[src/rtl/uart_rx.sv]
// uart_rx: 8N1 serial receiver with a small receive FIFO behind a
// byte-wide register interface (DATA / STATUS / CTRL).
module uart_rx #(
  parameter int DIV   = 104,
  parameter int DEPTH = 8
) (
  input  logic       clk,
  input  logic       rst_n,
  input  logic [2:0] addr,
  input  logic       rd_en,
  output logic [7:0] rd_data,
  output logic       rd_valid,
  input  logic       wr_en,
  input  logic [7:0] wr_data,
  input  logic       rx
);

  localparam int CW = $clog2(DIV);
  localparam int AW = $clog2(DEPTH);
  localparam int NW = AW + 1;
  localparam logic [CW-1:0] HALF = CW'(DIV / 2 - 1);
  localparam logic [CW-1:0] FULL = CW'(DIV - 1);

  typedef enum logic [2:0] {IDLE, START, DATA, STOP, WAIT_HIGH} state_t;

  state_t          state, state_next;
  logic            sync_ff, rxs;
  logic [CW-1:0]   cnt;
  logic [2:0]      bitn;
  logic [7:0]      shreg;
  logic            tick;
  logic            load_half, load_full, shift_en, bit_clr, push, ferr_set;

  logic [7:0]      mem [DEPTH];
  logic [AW-1:0]   wp, rp;
  logic [NW-1:0]   count;
  logic            empty, full, data_rd, pop, ctrl_wr, flush, push_ok, ovr_set;
  logic            ovr, ferr;
  logic [7:0]      status;

  // Count field of STATUS is four bits wide; larger FIFOs report 15.
  function automatic logic [3:0] sat_count(input logic [NW-1:0] c);
    logic [31:0] w;
    w = 32'(c);
    return (w > 32'd15) ? 4'hF : w[3:0];
  endfunction

  assign tick = (cnt == '0);

  // Two-flop synchroniser; idles high so reset never looks like a start bit.
  always_ff @(posedge clk) begin
    if (!rst_n) begin
      sync_ff <= 1'b1;
      rxs     <= 1'b1;
    end else begin
      sync_ff <= rx;
      rxs     <= sync_ff;
    end
  end

  // Receive FSM state register.
  always_ff @(posedge clk) begin
    if (!rst_n) state <= IDLE;
    else        state <= state_next;
  end

  // Receive FSM next-state logic; bit sampling happens only on ticks.
  always_comb begin
    state_next = state;
    case (state)
      IDLE:      if (!rxs) state_next = START;
      START:     if (tick) state_next = rxs ? IDLE : DATA;
      DATA:      if (tick && bitn == 3'd7) state_next = STOP;
      STOP:      if (tick) state_next = rxs ? IDLE : WAIT_HIGH;
      WAIT_HIGH: if (rxs) state_next = IDLE;
      default:   state_next = IDLE;
    endcase
  end

  // Receive FSM outputs: counter loads, shifting and the stop-bit verdict.
  always_comb begin
    load_half = 1'b0;
    load_full = 1'b0;
    shift_en  = 1'b0;
    bit_clr   = 1'b0;
    push      = 1'b0;
    ferr_set  = 1'b0;
    case (state)
      IDLE:  load_half = !rxs;
      START: if (tick && !rxs) begin
        load_full = 1'b1;
        bit_clr   = 1'b1;
      end
      DATA:  if (tick) begin
        shift_en  = 1'b1;
        load_full = 1'b1;
      end
      STOP:  if (tick) begin
        push     = rxs;
        ferr_set = !rxs;
      end
      default: ;
    endcase
  end

  // Baud counter, bit index and LSB-first shift register.
  always_ff @(posedge clk) begin
    if (!rst_n) begin
      cnt   <= '0;
      bitn  <= 3'd0;
      shreg <= 8'h00;
    end else begin
      if (load_half)      cnt <= HALF;
      else if (load_full) cnt <= FULL;
      else if (!tick)     cnt <= cnt - 1'b1;
      if (bit_clr)        bitn <= 3'd0;
      else if (shift_en)  bitn <= bitn + 3'd1;
      if (shift_en)       shreg <= {rxs, shreg[7:1]};
    end
  end

  assign empty   = (count == '0);
  assign full    = (count == NW'(DEPTH));
  assign data_rd = rd_en && (addr == 3'd0);
  assign pop     = data_rd && !empty;
  assign ctrl_wr = wr_en && (addr == 3'd2);
  assign flush   = ctrl_wr && wr_data[7];
  // A pop in the same cycle frees the slot a full FIFO would otherwise lack.
  assign push_ok = push && (!full || pop);
  assign ovr_set = push && full && !pop;
  assign status  = {sat_count(count), ferr, ovr, full, !empty};

  // FIFO storage; contents are qualified by the pointers, so no reset.
  always_ff @(posedge clk) begin
    if (push_ok) mem[wp] <= shreg;
  end

  // FIFO pointers and occupancy; a flush overrides any push or pop.
  always_ff @(posedge clk) begin
    if (!rst_n || flush) begin
      wp    <= '0;
      rp    <= '0;
      count <= '0;
    end else begin
      if (push_ok) wp <= wp + 1'b1;
      if (pop)     rp <= rp + 1'b1;
      case ({push_ok, pop})
        2'b10:   count <= count + 1'b1;
        2'b01:   count <= count - 1'b1;
        default: count <= count;
      endcase
    end
  end

  // Sticky error flags; a set in the same cycle as a clear keeps the flag.
  always_ff @(posedge clk) begin
    if (!rst_n) begin
      ovr  <= 1'b0;
      ferr <= 1'b0;
    end else begin
      ovr  <= ovr_set  | (ovr  & !(ctrl_wr && wr_data[0]));
      ferr <= ferr_set | (ferr & !(ctrl_wr && wr_data[1]));
    end
  end

  // Registered read port with single-cycle acknowledge.
  always_ff @(posedge clk) begin
    if (!rst_n) begin
      rd_valid <= 1'b0;
      rd_data  <= 8'h00;
    end else begin
      rd_valid <= rd_en;
      if (rd_en) begin
        case (addr)
          3'd0:    rd_data <= empty ? 8'h00 : mem[rp];
          3'd1:    rd_data <= status;
          default: rd_data <= 8'h00;
        endcase
      end
    end
  end

endmodule

[config.mk]
export PLATFORM = asap7
export DESIGN_NAME = uart_rx
export DESIGN_NICKNAME = d
export VERILOG_FILES = /design/src/rtl/uart_rx.sv
export SDC_FILE = /design/constraint.sdc
export NUM_CORES = 1
export LEC_CHECK = 0
export BUFFER_PORTS_ARGS = -buffer_cell BUFx3_ASAP7_75t_R
export CORE_ASPECT_RATIO = 1.1
export CORE_MARGIN = 2
export CORE_UTILIZATION = 60
export CORNER = TC
export CTS_BUF_LIST = BUFx4_ASAP7_75t_R
export CTS_CLUSTER_SIZE = 12
export DETAILED_ROUTE_END_ITERATION = 8
export PLACE_DENSITY = 0.87
export SETUP_SLACK_MARGIN = 40.0
export SYNTH_ARGS = -nofsm -noshare
export SYNTH_HDL_FRONTEND = slang
export SYNTH_SLANG_ARGS = --single-unit
[constraint.sdc]
# times in ps, capacitances in fF
create_clock -name clk -period 710 [get_ports clk]
set_clock_uncertainty 20 [all_clocks]
set_input_delay 35.5 -clock clk [delete_from_list [all_inputs] [get_ports clk]]
set_output_delay 35.5 -clock clk [all_outputs]
set_load 1 [all_outputs]
==> flow_summary.ini, run 1 <==
[synth]
yosysWarnings = 1
netlist_instances = 611
avgSynthCellArea_um2 = 0.129
syn_nets = 628
ys_types = 32
ys_ff_latch = 111
yosysSeqAreaShare_pct = 41.2
synth.area.top_cells = DFFHQNx1 (41%), NAND2x1 (12%), OA21x2 (12%)
netlist_area_um2 = 78.6
yosysTopAreaCell = DFFHQNx1
synth_top_area_share_pct = 41.2

[floorplanning]
dieArea_um2 = 239
pin_count = 25
die_w_um = 14.9
start_util_pct = 62.4
rows = 43
die_h_um = 16.0
core-area_um2 = 126

[cts]
numCtsBuffers = 9
cts_resized = 0
cts_root_buf = BUFx4
cts_setup_buffers = 0
cts_tree = done
ctsHtreeMaxLevel = 3
clk-insertion-delay-late_ps = 69
cts.clk_slew.worst_paths_ps = 33
clockBufferDepth = 2
numClockSinks = 111

[route]
drtAntennaViolNets = 0
vias = 5155
drt_first_pass_iters = 4
drc = 0
routed_via_density = 7.34
drt_wl_total_um = 1300
drt_iter0_drc = 164
routedWlPerCell_um = 1.85

[grt]
grt_pass1_wl_um = 2160
grt_max_degree = 60
gr-total-overflow = 0
grt_usage_pct = 6.57
grt_pass1_vias = 4761

[power]
pwr-share-clk_pct = 24.7
peakVddDrop_mv = 3.04
comb_power_share_pct = 17.6
leakage_uw = 0.0801
powerDensity_nw_per_um2 = 4380
seqPwrFrac_pct = 57.6
p_sw_share_pct = 29.3
switchingPower_uw = 103
p_int_uw = 249

[timing]
hold_viol_final = 0
max-slew-margin-rel_pct = 11.2
rsz0062_at_grt = false
worstMarginPinSlew_ps = 284
fin_crit_sh_pct = 59.7
slew_viol_final = 0
tns_ps = 0
period_minus_slack_ps = 424
hold_ws_ps = 6.18
max_clock_freq_mhz = 2360
setup_viol_count_final = 0

[finish]
areaGrowthSynthToFinish_pct = 2.39
final_nets = 629
diodes = 0
nFillCells = 647
drive_above_1_share_pct = 33.3

[setup_path]
worstPathRequired_ps = 745
critical_path_class = flop to flop
start_kind = flop
cp.arrival_ps = 459
crit_path_end_kind = flop
crit_fanout = 11

[placement]
portBuffers = 19
dp_hpwl_um = 889
globalplace.congestion = 0.551

[job]
maxCapViolCount = 0

[hold_path]
min_path_type = input port to flop

[run_status]
outcome = finished clean
state kept, by name (all words and copies together), names as in the netlist, named ones only:
| signal | count |
|---|---|
| sync_ff | 1 |
| shreg | 8 |
| state | 3 |
| rxs | 1 |
| bitn | 3 |
| rp | 3 |
| rd_data | 8 |
| cnt | 7 |
| ferr | 1 |
| mem | 64 |
| ovr | 1 |
| rd_valid | 1 |
| wp | 3 |
| count | 4 |
per-layer routing:
layer / up-vias / track usage [%] / routed length (µm)
M7: - / 0 / 0
M3: 273 / 13.4 / 651
M5: 0 / 1.83 / 32
M4: 29 / 1.46 / 103
M1: 2056 / - / -
M2: 2797 / 15.0 / 514
M6: 0 / 0 / 0
critical path, cell delays in order, from the launching register on:
cell      delay, ps
DFFHQNx1         77
AND5x2           52
AND3x1           58
AO21x1           42
INVx1            19
FAx1             29
INVx1            13
OR4x1            36
AO21x1           27
AOI21x1          12
OA21x2           23
path summary, 6_finish.rpt:
kind,slack (ps),cells past startpoint,to,startpoint
hold / removal,6,3,rd_data[0]$_SDFFE_PN0P_,rst_n
setup reg to reg,286,10,count[2]$_SDFFE_PP0P_,cnt[2]$_SDFFE_PP0P_
setup / recovery,286,10,count[2]$_SDFFE_PP0P_,cnt[2]$_SDFFE_PP0P_
hold reg to reg,25,1,rxs$_SDFF_PN1_,sync_ff$_SDFF_PN1_
what timing repair did:
item,4_1_cts,5_1_grt
hold endpoints to repair,24,0
hold buffers,13,0
setup endpoints to repair,0,0
cell families (layout without fill, tap and decap cells):
group / count (synthesis) / in the layout / synth area share [%]
compound gates: 170 / 170 / 23.2
xor+xnor: 3 / 3 / 0.612
fa+ha+maj: 1 / 1 / 0.260
buf+inv: 115 / 120 / 10.0
flops: 111 / 111 / 41.2
simple gates: 211 / 211 / 24.8
layout by cell type (no fill, tap or decap), types with 11 or more instances in the layout:
cell type and n:
DFFHQNx1 110, NAND2x1 107, OA21x2 91, INVx1 71
OA211x2 46, OR3x1 31, AND3x1 19, BUFx3 19
BUFx2 13, AOI21x1 12, AO21x1 11, OR4x1 11
AND2x2 11
metrics by stage:
stage | power, µW | area, µm² | utilization [%] | instances | setup WS, ps
2_1_floorplan | 270 | 78.6 | - | 611 | 312
3_3_place_gp | 271 | 78.1 | 62.0 | 674 | 297
3_5_place_dp | 272 | 78.1 | 62.0 | 674 | 292
4_1_cts | 353 | 80.5 | 63.8 | 702 | 290
5_1_grt | 362 | 80.5 | 63.8 | 702 | 271
6_report | 353 | 80.5 | 63.8 | 702 | 286
synth_stat cells:
cell      count
AND2x2       11
AND3x1       19
AND4x1        9
AND5x1        2
AND5x2        1
AO21x1       11
AO221x1       1
AOI21x1      12
BUFx12f       5
BUFx2        22
BUFx3         7
BUFx4f        2
BUFx6f        6
DFFHQNx1    111
FAx1          1
INVx1        71
INVx2         2
NAND2x1     107
NAND2x2       1
NAND3x1       1
NOR2x1        9
NOR3x1        2
OA211x2      46
OA21x2       91
OAI21x1       9
OR2x2         1
OR3x1        31
OR3x2         1
OR4x1        11
OR5x1         5
XNOR2x2       1
XOR2x2        2
layout make-up:
type                            count  area [µm²]  area share (%)
Inverter                           73        3.22            4.01
Tap cell                           86        2.51            3.12
Clock inverter                      6       0.467           0.580
Sequential cell                   111        32.4            40.3
Clock buffer                        9       0.919            1.14
Multi-Input combinational cell    385        38.3            47.7
Timing Repair Buffer               32        2.61            3.24
power by group through the flow:
stage	Clock [µW]	Combinational, µW	Sequential, µW
3_3_place_gp	0	59.5	211
6_report	87.2	62.1	203
3_5_place_dp	0	60.5	212
2_1_floorplan	0	59.3	211
5_1_grt	92.8	65.0	204
4_1_cts	87.5	61.7	203
Power figures use the tool's default switching activity.
==> inputs of run 2 (changes only) <==
- ABC_AREA: default -> 1
- clock period: 710 -> 440 ps (I/O delays scaled with it)
==> flow_summary.ini, run 2 <==
[grt]
grt_pass1_wl_um = 2310
grt_max_degree = 29
gr-total-overflow = 0
grt_usage_pct = 7.27
grt_pass1_vias = 4936

[synth]
yosysWarnings = 1
ys_ff_latch = 111
async_flop_share_pct = 0
synth_top_area_share_pct = 41.4
synth_commonest_cells = DFFHQNx1 (111), AO21x1 (95), INVx1 (79), OA21x2 (70), NAND2x1 (60)
ys.flop_type = DFFHQNx1
netlist_area_um2 = 78.2
netlist_instances = 623
yosysSeqAreaShare_pct = 41.4
ys_types = 25
avgSynthCellArea_um2 = 0.126
synth.area.top_cells = DFFHQNx1 (41%), AO21x1 (11%), OA21x2 (9.1%)
yosysTopAreaCell = DFFHQNx1
syn_nets = 640
yosysMostFrequentCell = DFFHQNx1

[placement]
dp_hpwl_um = 1010
portBuffers = 19
globalplace.congestion = 0.570

[finish]
top_regs = mem x64, rd_data x8, shreg x8
final_nets = 675
nFillCells = 576
regMostFlops = mem
regArea_um2 = 32.4
drive_above_1_share_pct = 25.2
largest_reg_flops = 64
layout_common_cells = DFFHQNx1 (111), AO21x1 (95), INVx1 (79), OA21x2 (70), NAND2x1 (60)
multi_input_area_um2 = 40.4
diodes = 0
final_common_cell = DFFHQNx1
areaGrowthSynthToFinish_pct = 8.03

[cts]
numClockSinks = 111
clockBufferDepth = 2
ctsHtreeMaxLevel = 3
cts.clk_slew.worst_paths_ps = 34
clk-insertion-delay-late_ps = 70
cts_resized = 0
cts_root_buf = BUFx4
cts_tree = done
ctsHoldBuffers = 25
cts_setup_buffers = 0
numCtsBuffers = 9

[setup_path]
start_kind = flop
critical_path_class = flop to flop
cp.arrival_ps = 420
crit_fanout = 10
crit_path_end_kind = flop
worstPathRequired_ps = 484

[floorplanning]
die_h_um = 16.0
core-area_um2 = 125
rows = 43
die_w_um = 14.9
start_util_pct = 62.4
pin_count = 25
dieArea_um2 = 238

[route]
wl_m3_um = 730
drt_first_pass_iters = 4
vias = 5238
m4_length_um = 95
drt_iter0_drc = 77
drt_wl_total_um = 1410
top_layer = M5
routedWlPerCell_um = 1.89
drtAntennaViolNets = 0
drc = 0
routed_via_density = 6.99
wirelength_m2_um = 549

[power]
peakVddDrop_mv = 5.79
leakage_uw = 0.0803
switchingPower_uw = 234
p_int_uw = 478
seqPwrFrac_pct = 52.7
powerDensity_nw_per_um2 = 8430
pwr-share-clk_pct = 20.7
p_sw_share_pct = 32.9
comb_power_share_pct = 26.7

[timing]
hold_viol_final = 0
rsz0062_at_grt = false
slew_viol_final = 0
max_clock_freq_mhz = 2660
hold_ws_ps = 5.24
worstMarginPinSlew_ps = 163
max-slew-margin-rel_pct = 49.0
fin_crit_sh_pct = 85.4
tns_ps = 0
period_minus_slack_ps = 376
setup_viol_count_final = 0

[hold_path]
min_path_type = input port to flop

[job]
maxCapViolCount = 0

[run_status]
outcome = finished clean
run 2: power by group through the flow:
stage / clock network, µW / logic (µW) / registers (µW)
final: 147 / 190 / 375
after global routing: 156 / 199 / 377
after CTS: 148 / 189 / 375
after detailed placement: 0 / 185 / 388
after global placement: 0 / 182 / 387
after floorplan: 0 / 167 / 384
run 2: critical path: stages (launching register included):
cell      delay, ps
DFFHQNx1         78
NAND2x2          30
NOR2x2           17
NAND2x2          26
NOR2x2           29
NAND2x2          31
NOR2x2           28
NAND2x2          40
INVx4            17
NAND2x2          30
OAI21x1          16
run 2: worst paths after layout:
path,from,to,slack [ps],depth (start not counted)
worst max-delay path,cnt[4]$_SDFFE_PN0P_,mem[3][4]$_DFFE_PP_,64,10
worst min-delay path,rd_en,rd_data[1]$_SDFFE_PN0P_,5,5
worst max register to register,cnt[4]$_SDFFE_PN0P_,mem[3][4]$_DFFE_PP_,64,10
worst min register to register,bitn[0]$_SDFFE_PP0P_,bitn[0]$_SDFFE_PP0P_,39,1
run 2: cells by family (layout without fill, tap and decap cells):
kind of cell / after synthesis / in the layout / synth area share, %
AOI/OAI and AO/OA: 243 / 243 / 31.5
xor gates and xnor gates: 1 / 1 / 0.205
buffers and inverters: 106 / 146 / 7.03
and+or+nand+nor: 161 / 161 / 19.6
adders and majority gates: 1 / 1 / 0.261
DFF: 111 / 111 / 41.4
run 2: metrics by stage:
| step | area [µm²] | std cells | worst slack [ps] | power [µW] | util (%) |
|---|---|---|---|---|---|
| 6_report | 84.5 | 749 | 64.0 | 712 | 67.4 |
| 5_1_grt | 84.5 | 749 | 49.6 | 732 | 67.4 |
| 4_1_cts | 84.5 | 749 | 68.7 | 712 | 67.4 |
| 3_5_place_dp | 81.0 | 708 | 74.6 | 574 | 64.6 |
| 3_3_place_gp | 81.0 | 708 | 82.1 | 569 | 64.6 |
| 2_1_floorplan | 78.2 | 623 | 92.8 | 551 | - |
run 2: final cells by class:
class / count / area share, %
Inverter: 80 / 4.19
Sequential cell: 111 / 38.3
Timing Repair Buffer: 50 / 4.74
Clock inverter: 7 / 0.949
Multi-Input combinational cell: 406 / 47.8
Tap cell: 86 / 2.97
Clock buffer: 9 / 1.09
run 2: routing by layer:
layer / GRT usage, % / vias to the layer above
M5: 2.40 / 0
M6: 0 / 0
M3: 15.2 / 236
M7: 0 / -
M1: - / 2117
M4: 1.30 / 36
M2: 16.2 / 2849
==> inputs of run 3 (changes only) <==
- CELL_PAD_IN_SITES_DETAIL_PLACEMENT: default -> 1
- CELL_PAD_IN_SITES_GLOBAL_PLACEMENT: default -> 2
- CORE_UTILIZATION: 60 -> 42
- PLACE_DENSITY: 0.87 -> 0.9
==> flow_summary.ini, run 3 (same netlist as run 2, synthesis figures left out) <==
[timing]
slew_viol_final = 0
hold_viol_final = 0
worstMarginPinSlew_ps = 166
setup_viol_count_final = 0
rsz0062_at_grt = false
tns_ps = 0
fin_crit_sh_pct = 87.2
max_clock_freq_mhz = 2610
hold_ws_ps = 3.55
period_minus_slack_ps = 384
max-slew-margin-rel_pct = 48.2
setup_ws_ps = 56.5

[route]
drtAntennaViolNets = 0
m4_length_um = 74
drt_iter0_drc = 102
drt_first_pass_iters = 2
top_layer = M5
routedWlPerCell_um = 2.09
routed_via_density = 6.89
drt_wl_total_um = 1610
drc = 0
wirelength_m2_um = 682
vias = 5297
wl_m3_um = 813

[cts]
numCtsBuffers = 9
cts_tree = done
numClockSinks = 111
cts_root_buf = BUFx4
cts.clk_slew.worst_paths_ps = 34
clockBufferDepth = 2
ctsHtreeMaxLevel = 3
clk-insertion-delay-late_ps = 70

[power]
peakVddDrop_mv = 2.02
comb_power_share_pct = 26.7
p_int_uw = 478
switchingPower_uw = 238
seqPwrFrac_pct = 52.5
pwr-share-clk_pct = 20.9
leakage_uw = 0.0808
powerDensity_nw_per_um2 = 8420
p_sw_share_pct = 33.2

[placement]
dp_slack_ps = 60.2
portBuffers = 19
dp_hpwl_um = 1140
placed_area_um2 = 81.7
globalplace.congestion = 0.557

[finish]
final_common_cell = DFFHQNx1
final_util_pct = 46.7
layout_common_cells = DFFHQNx1 (109), AO21x1 (95), INVx1 (79), OA21x2 (70), NAND2x1 (60)
stdcell_area_um2 = 85.0
largest_reg_flops = 64
regMostFlops = mem
diodes = 0
top_regs = mem x64, rd_data x8, shreg x8
final_nets = 677
areaGrowthSynthToFinish_pct = 8.68
drive_above_1_share_pct = 25.7

[hold_path]
min_path_type = input port to flop
min_to = rd_valid$_SDFF_PN0_
min_from = rd_en
hold_depth = 4

[floorplanning]
die_w_um = 17.0
die_h_um = 18.3
start_util_pct = 43.0
rows = 52
pin_count = 25
core-area_um2 = 182
dieArea_um2 = 312

[grt]
grt_max_degree = 29
grt_pass1_wl_um = 2590
gr-total-overflow = 0
grt_usage_pct = 6.41
grt_pass1_vias = 5137

[setup_path]
cp-startpoint = cnt[0]$_SDFFE_PN0P_
ff2ff_path_depth = 10
start_kind = flop
critical_path_class = flop to flop
crit-reg2reg-launch = cnt[0]$_SDFFE_PN0P_
r2r-end = mem[6][3]$_DFFE_PP_
crit_fanout = 16
cp.arrival_ps = 419
rrSetupSlack_ps = 56
crit_path_end_kind = flop
worstPathRequired_ps = 476

[run_status]
outcome = finished clean

[job]
maxCapViolCount = 0
run 3: changes by cell type in the layout (fill, tap and decap cells not counted), sizes merged:
cell     delta
BUF         +2
CKINVDC     -1
INV         +1
run 3: power groups by stage:
stage	sequential (µW)	combinational (µW)	clock, µW
final	376	191	149
after global routing	378	201	159
after CTS	375	192	152
after detailed placement	389	188	0
after global placement	388	185	0
after floorplan	384	167	0
run 3: layer usage:
layer,up-vias,track usage (%)
M3,158,13.4
M7,-,0
M1,2121,-
M4,37,1.09
M5,0,1.83
M6,0,0
M2,2981,14.6
run 3: critical path: stages (launching register included):
cell and delay [ps]:
DFFHQNx2 79, NAND2x2 23, NOR2x2 21, NAND2x2 26
NOR2x2 29, NAND2x2 34, BUFx3 39, NOR2x1 16
BUFx3 34, NOR2x1 17, AO21x1 18
run 3: cell type report:
cell class | instances | area (µm²)
fillers | 1205 | 96.9
multi-input cells | 406 | 40.4
clock buffers | 9 | 0.919
inverters | 80 | 3.54
flip-flops and latches | 111 | 32.4
clock inverters | 7 | 0.583
well taps | 104 | 3.03
repair buffers | 52 | 4.18
run 3: per-stage QoR:
step / total power [µW] / instances
after detailed placement: 577 / 728
final: 716 / 769
after global placement: 572 / 728
after CTS: 719 / 769
after global routing: 738 / 769
after floorplan: 551 / 623
run 3: how the worst max path moves through the flow:
stage | cells past startpoint | slack [ps] | to
finish | 10 | 56 | mem[6][3]$_DFFE_PP_
global route | 10 | 41 | mem[6][3]$_DFFE_PP_
floorplan | 9 | 93 | mem[4][1]$_DFFE_PP_
detailed placement | 10 | 60 | mem[6][6]$_DFFE_PP_
CTS | 10 | 57 | mem[6][6]$_DFFE_PP_
global placement | 10 | 68 | mem[6][5]$_DFFE_PP_
run 3: repair_timing:
item | CTS | global route
gates resized for setup | 0 | 2
setup buffers | 0 | 0
setup endpoints to repair | 0 | 4
hold buffers | 25 | 0
hold endpoints to repair | 28 | 0
